--- config.mk ---
export PLATFORM = asap7
export DESIGN_NAME = pipe_ctrl
export DESIGN_NICKNAME = d
export VERILOG_FILES = /design/src/rtl/pipe_ctrl_pkg.sv /design/src/rtl/pipe_ctrl_decode.sv /design/src/rtl/pipe_ctrl.sv
export SDC_FILE = /design/constraint.sdc
export NUM_CORES = 1
export LEC_CHECK = 0
export ABC_AREA = 0
export BUFFER_PORTS_ARGS = -buffer_cell BUFx2_ASAP7_75t_R
export CAP_MARGIN = 20
export CORE_MARGIN = 0.75
export CORE_UTILIZATION = 45
export CORNER = BC
export CTS_BUF_LIST = BUFx2_ASAP7_75t_R
export DETAILED_ROUTE_END_ITERATION = 12
export PLACE_DENSITY_LB_ADDON = 0.08
export SLEW_MARGIN = 0
export SYNTH_ARGS = -nofsm -noshare
export SYNTH_HDL_FRONTEND = slang
export SYNTH_SLANG_ARGS = --single-unit
--- constraint.sdc ---
# times in ps, capacitances in fF
create_clock -name clk -period 265 [get_ports clk]
set_input_delay 39.75 -clock clk [delete_from_list [all_inputs] [get_ports clk]]
set_output_delay 39.75 -clock clk [all_outputs]
set_load 2 [all_outputs]
--- src/rtl/pipe_ctrl_pkg.sv ---
// pipe_ctrl_pkg
// Shared definitions for the pipelined MIPS control unit: opcode values,
// PC-source / destination-select / ALU-class codes and the decoded control
// word carried from ID into the pipeline registers.
// No ports (package).

package pipe_ctrl_pkg;

    localparam logic [5:0] OP_RTYPE = 6'b000000;
    localparam logic [5:0] OP_J     = 6'b000010;
    localparam logic [5:0] OP_JAL   = 6'b000011;
    localparam logic [5:0] OP_BEQ   = 6'b000100;
    localparam logic [5:0] OP_BNE   = 6'b000101;
    localparam logic [5:0] OP_ADDI  = 6'b001000;
    localparam logic [5:0] OP_SLTI  = 6'b001010;
    localparam logic [5:0] OP_ANDI  = 6'b001100;
    localparam logic [5:0] OP_ORI   = 6'b001101;
    localparam logic [5:0] OP_XORI  = 6'b001110;
    localparam logic [5:0] OP_LW    = 6'b100011;
    localparam logic [5:0] OP_SW    = 6'b101011;

    localparam logic [1:0] PC_SRC_SEQ    = 2'b00;
    localparam logic [1:0] PC_SRC_BRANCH = 2'b01;
    localparam logic [1:0] PC_SRC_JUMP   = 2'b10;

    localparam logic [1:0] DST_RT  = 2'b00;
    localparam logic [1:0] DST_RD  = 2'b01;
    localparam logic [1:0] DST_R31 = 2'b10;

    localparam logic [1:0] ALU_ADD   = 2'b00;
    localparam logic [1:0] ALU_SUB   = 2'b01;
    localparam logic [1:0] ALU_FUNCT = 2'b10;

    // Fields that travel down the pipeline past ID.
    typedef struct packed {
        logic       imm_command;
        logic       alu_src_b;
        logic [1:0] dst_sel;
        logic [1:0] alu_op;
        logic       link;
        logic       mem_read;
        logic       mem_write;
        logic       mem_to_reg;
        logic       reg_write;
    } ex_ctrl_t;

    // Full ID decode: ID-only steering bits plus the travelling part.
    typedef struct packed {
        logic     is_beq;
        logic     is_bne;
        logic     is_jump;
        logic     rt_is_source;
        ex_ctrl_t ex;
    } ctrl_t;

    function automatic logic is_branch(input ctrl_t c);
        return c.is_beq | c.is_bne;
    endfunction

endpackage

--- src/rtl/pipe_ctrl_decode.sv ---
// ctrl_decode
// Pure combinational opcode decoder. Unsupported opcodes (including BNE/JAL
// when disabled) produce an all-zero control word and raise illegal.
// Ports:
//   opcode  in   6-bit ID-stage opcode
//   ctrl    out  decoded control word
//   illegal out  opcode is not supported (not gated by any valid)

module ctrl_decode
    import pipe_ctrl_pkg::*;
#(
    parameter bit EN_BNE = 1'b1,
    parameter bit EN_JAL = 1'b1
) (
    input  logic [5:0] opcode,
    output ctrl_t      ctrl,
    output logic       illegal
);

    always_comb begin
        ctrl    = '0;
        illegal = 1'b0;
        case (opcode)
            OP_LW: begin
                ctrl.ex.alu_op     = ALU_ADD;
                ctrl.ex.alu_src_b  = 1'b1;
                ctrl.ex.dst_sel    = DST_RT;
                ctrl.ex.mem_read   = 1'b1;
                ctrl.ex.mem_to_reg = 1'b1;
                ctrl.ex.reg_write  = 1'b1;
            end
            OP_SW: begin
                ctrl.ex.alu_op    = ALU_ADD;
                ctrl.ex.alu_src_b = 1'b1;
                ctrl.ex.dst_sel   = DST_RT;
                ctrl.ex.mem_write = 1'b1;
                ctrl.rt_is_source = 1'b1;
            end
            OP_RTYPE: begin
                ctrl.ex.alu_op    = ALU_FUNCT;
                ctrl.ex.dst_sel   = DST_RD;
                ctrl.ex.reg_write = 1'b1;
                ctrl.rt_is_source = 1'b1;
            end
            OP_ADDI, OP_ANDI, OP_ORI, OP_XORI, OP_SLTI: begin
                ctrl.ex.imm_command = 1'b1;
                ctrl.ex.alu_src_b   = 1'b1;
                ctrl.ex.alu_op      = ALU_FUNCT;
                ctrl.ex.dst_sel     = DST_RT;
                ctrl.ex.reg_write   = 1'b1;
            end
            OP_BEQ: begin
                ctrl.is_beq       = 1'b1;
                ctrl.ex.alu_op    = ALU_SUB;
                ctrl.rt_is_source = 1'b1;
            end
            OP_BNE: begin
                if (EN_BNE) begin
                    ctrl.is_bne       = 1'b1;
                    ctrl.ex.alu_op    = ALU_SUB;
                    ctrl.rt_is_source = 1'b1;
                end else begin
                    illegal = 1'b1;
                end
            end
            OP_J: begin
                ctrl.is_jump = 1'b1;
            end
            OP_JAL: begin
                if (EN_JAL) begin
                    ctrl.is_jump      = 1'b1;
                    ctrl.ex.alu_op    = ALU_ADD;
                    ctrl.ex.dst_sel   = DST_R31;
                    ctrl.ex.link      = 1'b1;
                    ctrl.ex.reg_write = 1'b1;
                end else begin
                    illegal = 1'b1;
                end
            end
            default: begin
                illegal = 1'b1;
            end
        endcase
    end

endmodule

--- src/rtl/pipe_ctrl.sv ---
// pipe_ctrl
// Control unit for the 5-stage MIPS pipeline. Decodes the ID opcode, carries
// the control word through ID/EX, EX/MEM and MEM/WB, detects load-use and
// branch-operand hazards, resolves branches/jumps in ID and keeps saturating
// stall/flush counters.
// Ports:
//   clk, rst_n              core clock, async active-low reset
//   id_valid, opcode        ID instruction present / its opcode
//   id_rs, id_rt, id_rd     ID register addresses
//   branch_eq               ID comparator result (rs == rt)
//   ext_stall               memory wait, freezes everything
//   pc_write, if_id_write   front-end enables
//   if_flush, if_pc_source  redirect squash / next-PC select
//   id_rt_is_source         rt is read as an operand
//   id_illegal              unsupported opcode in ID
//   ex_*                    EX-stage control
//   mem_read, mem_write     MEM-stage control
//   wb_mem_to_reg, wb_reg_write  WB-stage control
//   stall_cnt, flush_cnt    saturating performance counters

module pipe_ctrl
    import pipe_ctrl_pkg::*;
#(
    parameter int RA_W     = 5,
    parameter int ALU_OP_W = 2,
    parameter int CNT_W    = 16,
    parameter bit EN_BNE   = 1'b1,
    parameter bit EN_JAL   = 1'b1
) (
    input  logic                clk,
    input  logic                rst_n,
    input  logic                id_valid,
    input  logic [5:0]          opcode,
    input  logic [RA_W-1:0]     id_rs,
    input  logic [RA_W-1:0]     id_rt,
    input  logic [RA_W-1:0]     id_rd,
    input  logic                branch_eq,
    input  logic                ext_stall,
    output logic                pc_write,
    output logic                if_id_write,
    output logic                if_flush,
    output logic [1:0]          if_pc_source,
    output logic                id_rt_is_source,
    output logic                id_illegal,
    output logic                ex_valid,
    output logic                ex_imm_command,
    output logic                ex_alu_src_b,
    output logic [1:0]          ex_dst_reg_sel,
    output logic [ALU_OP_W-1:0] ex_alu_op,
    output logic                ex_link,
    output logic                mem_read,
    output logic                mem_write,
    output logic                wb_mem_to_reg,
    output logic                wb_reg_write,
    output logic [CNT_W-1:0]    stall_cnt,
    output logic [CNT_W-1:0]    flush_cnt
);

    ctrl_t           w_dec_ctrl;
    logic            w_dec_illegal;
    ctrl_t           w_id_ctrl;
    logic [RA_W-1:0] w_id_dst;
    logic            w_is_br;
    logic            w_ex_hit;
    logic            w_mem_hit;
    logic            w_hz;
    logic            w_taken_br;
    logic            w_redirect;

    ex_ctrl_t        r_ex;
    logic            r_ex_valid;
    logic [RA_W-1:0] r_ex_dst;
    logic            r_mem_read;
    logic            r_mem_write;
    logic            r_mem_to_reg;
    logic            r_mem_reg_write;
    logic [RA_W-1:0] r_mem_dst;
    logic            r_wb_mem_to_reg;
    logic            r_wb_reg_write;
    logic [CNT_W-1:0] r_stall_cnt;
    logic [CNT_W-1:0] r_flush_cnt;

    ctrl_decode #(
        .EN_BNE (EN_BNE),
        .EN_JAL (EN_JAL)
    ) u_decode (
        .opcode  (opcode),
        .ctrl    (w_dec_ctrl),
        .illegal (w_dec_illegal)
    );

    // Illegal opcodes already decode to zero; only id_valid needs gating.
    assign w_id_ctrl = id_valid ? w_dec_ctrl : '0;

    always_comb begin
        case (w_id_ctrl.ex.dst_sel)
            DST_RD:  w_id_dst = id_rd;
            DST_R31: w_id_dst = RA_W'(31);
            default: w_id_dst = id_rt;
        endcase
    end

    // A tagged destination matches when it is non-zero and equals rs, or
    // equals rt for instructions that actually read rt.
    assign w_ex_hit  = (r_ex_dst != '0) &&
                       ((r_ex_dst == id_rs) || (w_dec_ctrl.rt_is_source && (r_ex_dst == id_rt)));
    assign w_mem_hit = (r_mem_dst != '0) &&
                       ((r_mem_dst == id_rs) || (w_dec_ctrl.rt_is_source && (r_mem_dst == id_rt)));

    assign w_is_br = is_branch(w_id_ctrl);

    assign w_hz = id_valid &
                  ((r_ex_valid & r_ex.mem_read & w_ex_hit) |
                   (w_is_br & r_ex.reg_write & w_ex_hit) |
                   (w_is_br & r_mem_read & w_mem_hit));

    assign w_taken_br = (w_id_ctrl.is_beq & branch_eq) | (w_id_ctrl.is_bne & ~branch_eq);
    assign w_redirect = ~ext_stall & ~w_hz & (w_taken_br | w_id_ctrl.is_jump);

    always_comb begin
        pc_write     = 1'b1;
        if_id_write  = 1'b1;
        if_flush     = 1'b0;
        if_pc_source = PC_SRC_SEQ;
        if (ext_stall || w_hz) begin
            pc_write    = 1'b0;
            if_id_write = 1'b0;
        end else if (w_redirect) begin
            if_flush     = 1'b1;
            if_pc_source = w_id_ctrl.is_jump ? PC_SRC_JUMP : PC_SRC_BRANCH;
        end
    end

    always_ff @(posedge clk or negedge rst_n) begin
        if (!rst_n) begin
            r_ex            <= '0;
            r_ex_valid      <= 1'b0;
            r_ex_dst        <= '0;
            r_mem_read      <= 1'b0;
            r_mem_write     <= 1'b0;
            r_mem_to_reg    <= 1'b0;
            r_mem_reg_write <= 1'b0;
            r_mem_dst       <= '0;
            r_wb_mem_to_reg <= 1'b0;
            r_wb_reg_write  <= 1'b0;
        end else if (!ext_stall) begin
            if (w_hz) begin
                r_ex       <= '0;
                r_ex_valid <= 1'b0;
                r_ex_dst   <= '0;
            end else begin
                r_ex       <= w_id_ctrl.ex;
                r_ex_valid <= id_valid & ~w_dec_illegal;
                // Tags only matter for writers; keep them clear otherwise.
                r_ex_dst   <= w_id_ctrl.ex.reg_write ? w_id_dst : '0;
            end
            r_mem_read      <= r_ex.mem_read;
            r_mem_write     <= r_ex.mem_write;
            r_mem_to_reg    <= r_ex.mem_to_reg;
            r_mem_reg_write <= r_ex.reg_write;
            r_mem_dst       <= r_ex_dst;
            r_wb_mem_to_reg <= r_mem_to_reg;
            r_wb_reg_write  <= r_mem_reg_write;
        end
    end

    always_ff @(posedge clk or negedge rst_n) begin
        if (!rst_n) begin
            r_stall_cnt <= '0;
            r_flush_cnt <= '0;
        end else begin
            if (w_hz && !ext_stall && (r_stall_cnt != '1)) begin
                r_stall_cnt <= r_stall_cnt + CNT_W'(1);
            end
            if (w_redirect && (r_flush_cnt != '1)) begin
                r_flush_cnt <= r_flush_cnt + CNT_W'(1);
            end
        end
    end

    assign id_rt_is_source = w_dec_ctrl.rt_is_source;
    assign id_illegal      = id_valid & w_dec_illegal;
    assign ex_valid        = r_ex_valid;
    assign ex_imm_command  = r_ex.imm_command;
    assign ex_alu_src_b    = r_ex.alu_src_b;
    assign ex_dst_reg_sel  = r_ex.dst_sel;
    assign ex_alu_op       = ALU_OP_W'(r_ex.alu_op);
    assign ex_link         = r_ex.link;
    assign mem_read        = r_mem_read;
    assign mem_write       = r_mem_write;
    assign wb_mem_to_reg   = r_wb_mem_to_reg;
    assign wb_reg_write    = r_wb_reg_write;
    assign stall_cnt       = r_stall_cnt;
    assign flush_cnt       = r_flush_cnt;

    // The mem-to-reg flag only needs to reach WB; MEM reg_write feeds WB too.
    // Nothing else in MEM is observed here.

endmodule
==> results by group, run 1 <==
Status
  • Status: finished, violations left
  • Failing checks: setup timing

Logic synthesis
  • Synth unique cells: 32
  • Yosys Warn Count: 1
  • Avg Cell Area, Syn: between 0.1 and 0.15 µm²
  • Netlist Area Pre-Place: 48.2 µm²
  • Register area share after synthesis: 0.449
  • Flops & latches, synth: between 50 and 60
  • Cells after synthesis: 334
  • Most used DFF post-synth: DFFASRHQNx1
  • Post-synth ARST share: 1.00

Die
  • I/O Pins: 77
  • Cell Rows: 38
  • Effective utilization at floorplan: 0.455
  • Die width: 11.8 µm
  • Die height: ~12 µm
  • Die ar.: 140 µm²
  • Core box area: around 110 µm²

Clock tree
  • CTS tree: built
  • Maximum clock insertion buffer count: 2
  • Clock transition at the registers of the reported paths: approximately 22 ps
  • H-tree depth: 3
  • Clock sink total: between 50 and 60
  • Root Driver: BUFx2
  • CTS Hold Bufs: 0
  • Worst-Skew Late Latency: 45 ps
  • CTS Buf Count: 9

Global routing
  • Total track usage: 0.0934
  • Vias in the first global route: 3,678
  • First-pass GRT wire length: 1660 µm
  • Largest net degree at the start of global routing: 37
  • GRT overflow: 0

Worst setup path
  • Reg2Reg Depth: 9
  • FF-to-FF End: stall_cnt[9]$_DFFE_PN0P_
  • CP Capture Type: output pin
  • Crit-path most repeated cell: BUFx3
  • Worst path slowest cell: DFFASRHQNx1
  • Crit Path Max Fanout: 4
  • Crit path max-delay family: simple AND/OR/NAND/NOR gates
  • Worst Path Required: ~230 ps
  • Reg2Reg Setup Slack: -7 ps
  • WS Path Type: reg -> out
  • CP Cell Sequence: BUFx3 -> AND5x2 -> OR5x1 -> OA222x2 -> BUFx6f -> AND3x1 -> AND5x1 -> BUFx3
  • Critical Path Start Type: flip-flop
  • Worst stage delay on the critical path: roughly 52 ps
  • R2R Path Start: r_mem_dst[3]$_DFFE_PN0N_
  • Buf/Inv on CP: 3
  • WP data arrival: between 200 and 300 ps

STA
  • Worst slew margin: 0.603
  • Setup TNS: -241 ps
  • Slew Viols, Final: 0
  • Worst-Margin Slew: 127 ps
  • Final Skew: slightly above 4 ps
  • Part of the cycle the worst path needs: 1.15
  • RSZ-0062 raised after global routing: yes
  • Final Hold Fails: 0
  • Fmax: between 3000 and 4000 MHz
  • Final setup fails: 18
  • Setup ws final: -41.0 ps
  • Tmin final: 306 ps

Placed design
  • DP Area: 61.3 µm²
  • Post-placement setup slack: -12.0 ps
  • Port Buffer Count: between 70 and 80
  • Placed cell count: 574
  • RD Place Congestion: 0.511
  • DP HPWL: 772 µm

Power and ir drop
  • Max rail drop VDD: between 3000 and 4000 µV
  • Lkg Pwr: 36.9 nW
  • Internal: 0.379 mW
  • Sequential share of power: 0.426
  • Power Total: approximately 0.6 mW
  • Clk network pwr share: 0.292
  • Combinational share of power: 0.282
  • Power Density: 9200 nW/µm²
  • Sw Ratio: 0.358
  • P_sw: 0.212 mW

Drt
  • Wire length per cell: 1.70 µm
  • Initial DRC count: approximately 110
  • Drt pass-1 iters: 2
  • Final wirelength: around 1000 µm
  • Detail Route Antenna Nets: 0
  • Via count: 3,765
  • DRC viols: 0
  • Avg Vias per Cell: 6.24

Cells and area
  • Antenna cells: 0
  • Finished Cell Area: between 60 and 70 µm²
  • Fin cells: 603
  • Share of cells above drive strength 1: 0.429
  • Area grow syn2layout: 33.2%
  • Nets: 549

Hold path
  • Worst hold-check path type: in -> async

Run
  • Max-Cap Viols: 0
==> cells in the mapped netlist, drive strengths merged (7+ instances only) <==
master	n	area share
AND2	7	0.013
AND3	10	0.018
AO21	8	0.015
AO22	8	0.022
BUF	14	0.025
DFFASRHQN	57	0.45
INV	67	0.061
NAND2	12	0.022
NOR2	10	0.018
OA21	19	0.040
OR2	8	0.015
OR3	15	0.028
OR4	13	0.028
OR5	9	0.022
XNOR2	38	0.13
==> layout make-up <==
class	instances	area, µm²
fillers	613	41.7
repair buffers	135	11.2
tie cells	57	2.49
clock buffers	10	0.729
inverters	67	2.93
flip-flops and latches	57	21.6
multi-input cells	196	22.7
clock inverters	5	0.292
well taps	76	2.22
==> layer usage <==
| layer | vias to the layer above | wire [µm] | track usage |
|---|---|---|---|
| M2 | 2049 | 382 | 0.204 |
| M6 | 0 | 0 | 0 |
| M4 | 55 | 84 | 0.0273 |
| M7 | - | 0 | 0 |
| M5 | 0 | 41 | 0.0329 |
| M3 | 219 | 518 | 0.194 |
| M1 | 1442 | - | - |
==> worst max-delay path by stage <==
stage	startpoint	end	slack, ps	cells after the start
2_1_floorplan	opcode[1]	stall_cnt[11]$_DFFE_PN0P_	1	9
3_3_place_gp	opcode[3]	stall_cnt[7]$_DFFE_PN0P_	-10	8
3_5_place_dp	opcode[3]	stall_cnt[12]$_DFFE_PN0P_	-12	8
4_1_cts	r_mem_dst[2]$_DFFE_PN0N_	if_pc_source[1]	-41	8
5_1_grt	r_mem_dst[2]$_DFFE_PN0N_	if_pc_source[1]	-49	8
6_report	r_mem_dst[2]$_DFFE_PN0N_	if_pc_source[1]	-41	8
==> timing repair <==
| item | 4_1_cts | 5_1_grt |
|---|---|---|
| pin swaps | 15 | 12 |
| setup buffers | 6 | 7 |
| hold endpoints to repair | 0 | 0 |
| gates resized for setup | 13 | 1 |
| endpoints found under the setup margin | 14 | 26 |
| gates cloned | 0 | 1 |
==> power groups by stage <==
| stage | clock [mW] | combinational [mW] | sequential [mW] |
|---|---|---|---|
| detailed placement | 0 | 0.160 | 0.259 |
| global placement | 0 | 0.159 | 0.258 |
| finish | 0.172 | 0.167 | 0.251 |
| floorplan | 0 | 0.0976 | 0.259 |
| global route | 0.186 | 0.175 | 0.252 |
| CTS | 0.176 | 0.167 | 0.251 |
==> placed cells by master (no fill, tap or decap) <==
| cell type | netlist | final |
|---|---|---|
| AND2x2 | 7 | 6 |
| AND2x4 | 0 | 1 |
| AND3x1 | 10 | 10 |
| AND4x1 | 6 | 6 |
| AND5x1 | 6 | 5 |
| AND5x2 | 0 | 1 |
| AO21x1 | 8 | 8 |
| AO221x1 | 5 | 5 |
| AO22x1 | 8 | 8 |
| AO32x1 | 6 | 6 |
| AOI21x1 | 6 | 6 |
| BUFx2 | 10 | 81 |
| BUFx3 | 2 | 57 |
| BUFx6f | 2 | 7 |
| DFFASRHQNx1 | 57 | 57 |
| INVx1 | 67 | 67 |
| INVx2 | 0 | 5 |
| NAND2x1 | 12 | 12 |
| NOR2x1 | 10 | 10 |
| NOR3x1 | 2 | 2 |
| OA211x2 | 2 | 2 |
| OA21x2 | 19 | 19 |
| OA222x2 | 1 | 1 |
| OAI21x1 | 2 | 2 |
| OAI22x1 | 1 | 1 |
| OR2x2 | 8 | 8 |
| OR3x1 | 14 | 14 |
| OR3x2 | 1 | 2 |
| OR4x1 | 12 | 12 |
| OR4x2 | 1 | 1 |
| OR5x1 | 9 | 9 |
| TIEHIx1 | 1 | 57 |
| XNOR2x1 | 4 | 4 |
| XNOR2x2 | 34 | 34 |
| XOR2x2 | 1 | 1 |
==> per-stage QoR <==
step | hold slack [ps] | utilization
after floorplan | 22.8 | -
after global placement | 44.9 | 0.579
after detailed placement | 46.0 | 0.579
after CTS | 13.7 | 0.600
after global routing | 12.8 | 0.606
final | 12.0 | 0.606
==> logic make-up after synthesis <==
| logic type | Yosys count | synth area share |
|---|---|---|
| and+or+nand+nor | 98 | 0.196 |
| buffers and inverters | 81 | 0.0857 |
| DFF | 57 | 0.449 |
| AOI/OAI and AO/OA | 58 | 0.137 |
| other | 1 | 0.000908 |
| xor gates and xnor gates | 39 | 0.131 |
==> worst register-to-register path: cells and delay by family (launching register included) <==
family / cells / stage delay [ps]
AO/OA/AOI/OAI: 1 / 22
XOR/XNOR: 2 / 52
buffers and inverters: 2 / 33
flip-flops: 1 / 58
AND/OR/NAND/NOR: 4 / 95
Note: power is estimated with default switching activity, not from simulation.
==> run 2: changes to the inputs <==
PLACE_DENSITY = 0.79   (was not set)
PLACE_DENSITY_LB_ADDON = not set   (was 0.08)
==> results by group, run 2 (synthesis gave the netlist of run 1 again) <==
Placed design
  • Port Buffer Count: 76 (unchanged)
  • RD Place Congestion: 0.536 (was 0.511)
  • DP HPWL: 737 µm (was 772 µm)

Power and ir drop
  • Internal: 0.385 mW (was 0.379 mW)
  • Clk network pwr share: 0.305 (was 0.292)
  • Sequential share of power: 0.421 (was 0.426)
  • Sw Ratio: 0.354 (was 0.358)
  • Max rail drop VDD: 5020 µV (was 3990 µV)
  • Lkg Pwr: 36.1 nW (was 36.9 nW)
  • Power Density: 9400 nW/µm² (was 9200 nW/µm²)
  • P_sw: 0.211 mW (was 0.212 mW)
  • Combinational share of power: 0.274 (was 0.282)

Global routing
  • First-pass GRT wire length: 1610 µm (was 1660 µm)
  • GRT overflow: 0 (unchanged)
  • Largest net degree at the start of global routing: 58 (was 37)
  • Total track usage: 0.0896 (was 0.0934)
  • Vias in the first global route: 3,656 (was 3,678)

Clock tree
  • CTS tree: built (unchanged)
  • Worst-Skew Late Latency: 45 ps (about the same)
  • Root Driver: BUFx2 (unchanged)
  • CTS Buf Count: 9 (unchanged)
  • H-tree depth: 3 (unchanged)
  • Maximum clock insertion buffer count: 2 (unchanged)
  • CTS Hold Bufs: 0 (unchanged)
  • Clock sink total: 57 (unchanged)
  • Clock transition at the registers of the reported paths: 23 ps (was 22 ps)

Hold path
  • Hold Crit Depth: 2
  • Worst hold-check path type: in -> reg (was in -> async)
  • Min-delay src: opcode[3]

Worst setup path
  • Worst path slowest cell: DFFASRHQNx1 (unchanged)
  • WS Path Type: reg -> out (unchanged)
  • Crit path max-delay family: flip-flops (was simple AND/OR/NAND/NOR gates)
  • Crit-path most repeated cell: BUFx3 (unchanged)
  • CP startpoint: r_mem_dst[2]$_DFFE_PN0N_ (unchanged)
  • Worst stage delay on the critical path: 54 ps (was 52 ps)
  • R2R Path Start: r_mem_dst[2]$_DFFE_PN0N_ (was r_mem_dst[3]$_DFFE_PN0N_)
  • Reg2Reg Depth: 8 (was 9)
  • Crit Path Max Fanout: 4 (unchanged)
  • Worst Path Required: 225 ps (about the same)
  • Buf/Inv on CP: 2 (was 3)
  • CP Cell Sequence: XNOR2x2 -> OR5x1 -> AND2x2 -> OA222x2 -> OA21x2 -> BUFx3 -> BUFx3 (was BUFx3 -> AND5x2 -> OR5x1 -> OA222x2 -> BUFx6f -> AND3x1 -> AND5x1 -> BUFx3)
  • WP data arrival: 252 ps (was 266 ps)
  • Critical Path Start Type: flip-flop (unchanged)
  • CP Capture Type: output pin (unchanged)
  • Critical path depth: 7 (was 8)

Drt
  • Wire length per cell: 1.63 µm (was 1.70 µm)
  • Initial DRC count: 71 (was 108)
  • Detail Route Antenna Nets: 0 (unchanged)
  • Avg Vias per Cell: 6.24 (about the same)
  • DRC viols: 0 (unchanged)
  • Via count: 3,737 (was 3,765)
  • Final wirelength: 977 µm (was 1030 µm)
  • Drt pass-1 iters: 4 (was 2)

STA
  • Fmax: 3430 MHz (was 3270 MHz)
  • RSZ-0062 raised after global routing: yes (unchanged)
  • Worst-Margin Slew: 209 ps (was 127 ps)
  • Final Hold Fails: 0 (unchanged)
  • Setup ws final: -26.8 ps (was -41.0 ps)
  • Slew Viols, Final: 0 (unchanged)
  • Final Skew: 4.32 ps (was 4.13 ps)
  • Tmin final: 292 ps (was 306 ps)
  • Hold_ws: 16.3 ps (was 12.0 ps)
  • Worst slew margin: 0.348 (was 0.603)
  • Final setup fails: 16 (was 18)
  • Setup TNS: -175 ps (was -241 ps)
  • Part of the cycle the worst path needs: 1.10 (was 1.15)

Status
  • Failing checks: setup timing (unchanged)
  • Status: finished, violations left (unchanged)

Cells and area
  • Antenna cells: 0 (unchanged)
  • Commonest non-fill, non-tap cell in the layout: BUFx2 (unchanged)
  • Fill cells: 554 (was 613)
  • Nets: 544 (was 549)
  • Most frequent cells in the layout: BUFx2 (83), INVx1 (66), DFFASRHQNx1 (57), TIEHIx1 (57), BUFx3 (56) (was BUFx2 (81), INVx1 (67), DFFASRHQNx1 (57), TIEHIx1 (57), BUFx3 (57))
  • Multi-input gate area: 22.5 µm² (was 22.7 µm²)
  • Area grow syn2layout: 31.7% (was 33.2%)
  • Register area: 21.6 µm² (unchanged)
  • Share of cells above drive strength 1: 0.424 (was 0.429)

Die
  • I/O Pins: 77 (unchanged)
  • Cell Rows: 38 (unchanged)
  • Die ar.: 140 µm² (unchanged)
  • Die width: 11.8 µm (unchanged)
  • Core box area: 106 µm² (unchanged)
  • Effective utilization at floorplan: 0.455 (unchanged)
  • Die height: 11.8 µm (unchanged)

Run
  • Max-Cap Viols: 0 (unchanged)
-- run 2: cell types whose count changed in the layout (fill, tap and decap cells not counted) --
cell	delta
BUFx2	+2
INVx2	-1
INVx1	-1
AND5x1	+1
BUFx3	-1
BUFx6f	-4
INVx3	+1
AND5x2	-1
-- run 2: layer usage --
metal	wire length, µm	vias up	track usage
M7	0	-	0
M6	0	0	0
M5	38	0	0.0353
M4	91	48	0.0300
M3	491	221	0.184
M2	355	2035	0.191
M1	-	1433	-
-- run 2: worst paths after layout --
path                                              to  slack (ps)
max in group asynchronous   stall_cnt[9]$_DFFE_PN0P_         188
hold reg to reg            stall_cnt[15]$_DFFE_PN0P_          43
hold / removal                   r_ex[2]$_DFFE_PN0N_          16
setup reg to reg           stall_cnt[12]$_DFFE_PN0P_          -9
setup / recovery                         if_id_write         -27
min in group asynchronous   ex_alu_src_b$_DFFE_PN0N_          27
-- run 2: worst reg2reg max path: cells and delay by family (launching register included) --
kind / cells / stage delay, ps
AO/OA/AOI/OAI: 1 / 24
flip-flops: 1 / 54
XOR/XNOR: 2 / 51
AND/OR/NAND/NOR: 4 / 115
buffers and inverters: 1 / 16
-- run 2: power groups by stage --
stage          clock network [mW]  logic (mW)  registers, mW
3_3_place_gp                    0       0.157          0.258
3_5_place_dp                    0       0.159          0.258
2_1_floorplan                   0      0.0976          0.259
5_1_grt                     0.197       0.171          0.252
6_report                    0.182       0.163          0.251
4_1_cts                     0.186       0.161          0.251
-- run 2: timing repair --
item                                    CTS  global route
endpoints found under the setup margin   11            27
cloned                                    1             0
setup buffers                             7             3
gates resized for setup                   8             3
pin swaps                                25            18
-- run 2: metrics by stage --
stage / util / std cells / worst slack [ps] / area [µm²] / total power [mW]
floorplan: - / 390 / 1.08 / 50.7 / 0.356
global placement: 0.577 / 572 / -19.0 / 61.1 / 0.415
detailed placement: 0.577 / 572 / -21.1 / 61.1 / 0.418
CTS: 0.596 / 596 / -27.7 / 63.1 / 0.598
global route: 0.599 / 599 / -34.7 / 63.4 / 0.620
finish: 0.599 / 599 / -26.8 / 63.4 / 0.597
-- run 2: layout make-up --
type	instances	share of cell area
multi-input combinational	196	0.355
sequential	57	0.341
timing repair buffer	130	0.166
inverter	67	0.0464
tie	57	0.0393
tap	76	0.0349
clock buffer	12	0.0138
clock inverter	4	0.00391
==> run 3: changes to the inputs <==
ABC_AREA = 1   (was 0)
PLACE_DENSITY = 0.78   (was 0.79)
==> results by group, run 3 <==
Worst setup path
  • CP Cell Sequence: BUFx3 -> XNOR2x2 -> NOR2x1 -> INVx1 -> NOR2x1 -> AOI21x1 -> OAI21x1 -> AOI21x1 -> NAND2x2 -> NOR2x1 -> BUFx3 (was XNOR2x2 -> OR5x1 -> AND2x2 -> OA222x2 -> OA21x2 -> BUFx3 -> BUFx3)
  • Crit Path Max Fanout: 3 (was 4)
  • Reg2Reg Depth: 12 (was 8)
  • Worst Path Required: 225 ps (about the same)
  • Crit path max-delay family: flip-flops (unchanged)
  • R2R Path Start: r_ex_dst[2]$_DFFE_PN0N_ (was r_mem_dst[2]$_DFFE_PN0N_)
  • Critical Path Start Type: flip-flop (unchanged)
  • WS Path Type: reg -> out (unchanged)
  • Crit-path most repeated cell: NOR2x1 (was BUFx3)
  • Buf/Inv on CP: 3 (was 2)
  • Reg2Reg Setup Slack: 11 ps (was -9 ps)
  • CP Capture Type: output pin (unchanged)
  • Worst path slowest cell: DFFASRHQNx1 (unchanged)
  • WP data arrival: 240 ps (was 252 ps)
  • Worst stage delay on the critical path: 50 ps (was 54 ps)
  • FF-to-FF End: r_ex_dst[3]$_DFFE_PN0N_ (was stall_cnt[12]$_DFFE_PN0P_)

Cells and area
  • Commonest non-fill, non-tap cell in the layout: BUFx2 (unchanged)
  • Finished Cell Area: 73.5 µm² (was 63.4 µm²)
  • Most frequent cells in the layout: BUFx2 (81), INVx1 (68), DFFASRHQNx1 (57), TIEHIx1 (57), NOR2x1 (39) (was BUFx2 (83), INVx1 (66), DFFASRHQNx1 (57), TIEHIx1 (57), BUFx3 (56))
  • Fill cells: 697 (was 554)
  • Area grow syn2layout: 21.8% (was 31.7%)
  • Nets: 620 (was 544)
  • Share of cells above drive strength 1: 0.362 (was 0.424)
  • Antenna cells: 0 (unchanged)

Drt
  • Via count: 4,203 (was 3,737)
  • Wire length per cell: 1.71 µm (was 1.63 µm)
  • Final wirelength: 1170 µm (was 977 µm)
  • Drt pass-1 iters: 2 (was 4)
  • Avg Vias per Cell: 6.15 (was 6.24)
  • Initial DRC count: 89 (was 71)
  • Detail Route Antenna Nets: 0 (unchanged)
  • DRC viols: 0 (unchanged)

Power and ir drop
  • Power Total: 0.570 mW (was 0.597 mW)
  • Max rail drop VDD: 2700 µV (was 5020 µV)
  • Power Density: 7760 nW/µm² (was 9400 nW/µm²)
  • Lkg Pwr: 42.2 nW (was 36.1 nW)

Global routing
  • Total track usage: 0.0897 (was 0.0896)
  • First-pass GRT wire length: 1890 µm (was 1610 µm)
  • GRT overflow: 0 (unchanged)
  • Vias in the first global route: 4,047 (was 3,656)
  • Largest net degree at the start of global routing: 36 (was 58)

Die
  • Core box area: 131 µm² (was 106 µm²)
  • Cell Rows: 42 (was 38)
  • I/O Pins: 77 (unchanged)
  • Die height: 13.1 µm (was 11.8 µm)
  • Die ar.: 171 µm² (was 140 µm²)
  • Effective utilization at floorplan: 0.461 (was 0.455)
  • Die width: 13.1 µm (was 11.8 µm)

Logic synthesis
  • Most used DFF post-synth: DFFASRHQNx1 (unchanged)
  • Cells after synthesis: 437 (was 334)
  • Most instantiated library cell after synthesis: INVx1 (unchanged)
  • Yosys Warn Count: 1 (unchanged)
  • Synth unique cells: 32 (unchanged)
  • Flops & latches, synth: 57 (unchanged)
  • Avg Cell Area, Syn: 0.138 µm² (was 0.144 µm²)
  • Synth area leader: DFFASRHQNx1 (unchanged)
  • Post-synth ARST share: 1.00 (unchanged)
  • Netlist Area Pre-Place: 60.4 µm² (was 48.2 µm²)
  • Synth top area share: 0.358 (was 0.449)
  • Register area share after synthesis: 0.358 (was 0.449)
  • Area contributors post-synth: DFFASRHQNx1 (36%), XOR2x2 (7.2%), NAND3x1 (5.8%) (was DFFASRHQNx1 (45%), XNOR2x2 (11%), INVx1 (6.1%))
  • Synth cell count leaders: INVx1 (69), DFFASRHQNx1 (57), NOR2x1 (40), NAND2x1 (36), XOR2x2 (27) (was INVx1 (67), DFFASRHQNx1 (57), XNOR2x2 (34), OA21x2 (19), OR3x1 (14))

STA
  • Final Hold Fails: 0 (unchanged)
  • Fmax: 3580 MHz (was 3430 MHz)
  • Final setup fails: 5 (was 16)
  • Worst-Margin Slew: 85.4 ps (was 209 ps)
  • Final Skew: 4.22 ps (was 4.32 ps)
  • Worst slew margin: 0.733 (was 0.348)
  • Slew Viols, Final: 0 (unchanged)
  • Tmin final: 279 ps (was 292 ps)
  • Part of the cycle the worst path needs: 1.05 (was 1.10)
  • Setup TNS: -57.3 ps (was -175 ps)
  • RSZ-0062 raised after global routing: yes (unchanged)
  • Setup ws final: -14.3 ps (was -26.8 ps)

Clock tree
  • Clock transition at the registers of the reported paths: 25 ps (was 23 ps)
  • Root Driver: BUFx2 (unchanged)
  • Worst-Skew Late Latency: 46 ps (was 45 ps)
  • H-tree depth: 3 (unchanged)
  • CTS tree: built (unchanged)
  • Clock sink total: 57 (unchanged)
  • CTS Buf Count: 9 (unchanged)
  • Maximum clock insertion buffer count: 2 (unchanged)

Placed design
  • RD Place Congestion: 0.555 (was 0.536)
  • DP Area: 70.9 µm² (was 61.1 µm²)
  • DP HPWL: 926 µm (was 737 µm)
  • Port Buffer Count: 76 (unchanged)

Status
  • Failing checks: setup timing (unchanged)
  • Status: finished, violations left (unchanged)

Hold path
  • Worst hold-check path type: in -> async (was in -> reg)

Run
  • Max-Cap Viols: 0 (unchanged)
==> run 3: final cells by class <==
type / count / area [µm²] / share of cell area
Clock buffer: 9 / 0.656 / 0.00892
Clock inverter: 7 / 0.467 / 0.00635
Inverter: 78 / 3.57 / 0.0486
Multi-Input combinational cell: 285 / 33.8 / 0.459
Sequential cell: 57 / 21.6 / 0.294
Tap cell: 84 / 2.45 / 0.0333
Tie cell: 57 / 2.49 / 0.0339
Timing Repair Buffer: 106 / 8.51 / 0.116
==> run 3: how the worst max path moves through the flow <==
stage	start	to	cells past startpoint
3_3_place_gp	opcode[1]	stall_cnt[7]$_DFFE_PN0P_	13
2_1_floorplan	r_ex_dst[4]$_DFFE_PN0N_	if_pc_source[0]	10
5_1_grt	r_ex_dst[2]$_DFFE_PN0N_	if_flush	9
4_1_cts	r_ex_dst[2]$_DFFE_PN0N_	if_flush	9
6_report	r_ex_dst[2]$_DFFE_PN0N_	if_pc_source[0]	11
3_5_place_dp	opcode[4]	stall_cnt[7]$_DFFE_PN0P_	13
==> run 3: report_power, final <==
group / switching, mW / total (mW) / internal (mW)
registers: 0.0120 / 0.233 / 0.221
clock network: 0.130 / 0.186 / 0.0561
logic: 0.0825 / 0.152 / 0.0691
total: 0.224 / 0.570 / 0.346
==> run 3: metal layers <==
metal	wire length (µm)	GRT usage	part of all wire	vias to the layer above
M7	0	0	0	-
M6	0	0	0	0
M1	-	-	-	1640
M4	92	0.0224	0.079	47
M3	582	0.180	0.50	213
M5	48	0.0359	0.041	0
M2	444	0.201	0.38	2303
==> run 3: cells by family (layout without fill, tap and decap cells) <==
| family | after synthesis | count (layout) | synth area share |
|---|---|---|---|
| simple gates | 165 | 165 | 0.298 |
| buf+inv | 94 | 200 | 0.0843 |
| compound gates | 79 | 79 | 0.150 |
| flops | 57 | 57 | 0.358 |
| xor+xnor | 41 | 41 | 0.109 |
| other cells | 1 | 57 | 0.000724 |
==> run 3: stage by stage <==
step	hold WS (ps)	setup WS [ps]	util	std cells
after CTS	11.0	-17.3	0.559	680
after global routing	6.19	-24.7	0.561	683
final	10.6	-14.3	0.561	683
after floorplan	22.8	12.0	-	493
after global placement	39.4	17.5	0.541	653
after detailed placement	40.1	12.5	0.541	653
==> run 3: what timing repair did <==
action / 4_1_cts / 5_1_grt
setup buffers: 10 / 3
hold buffers: 1 / 0
endpoints found under the hold margin: 2 / 0
setup endpoints to repair: 5 / 5
resized for setup: 9 / 1
pin swaps: 9 / 3
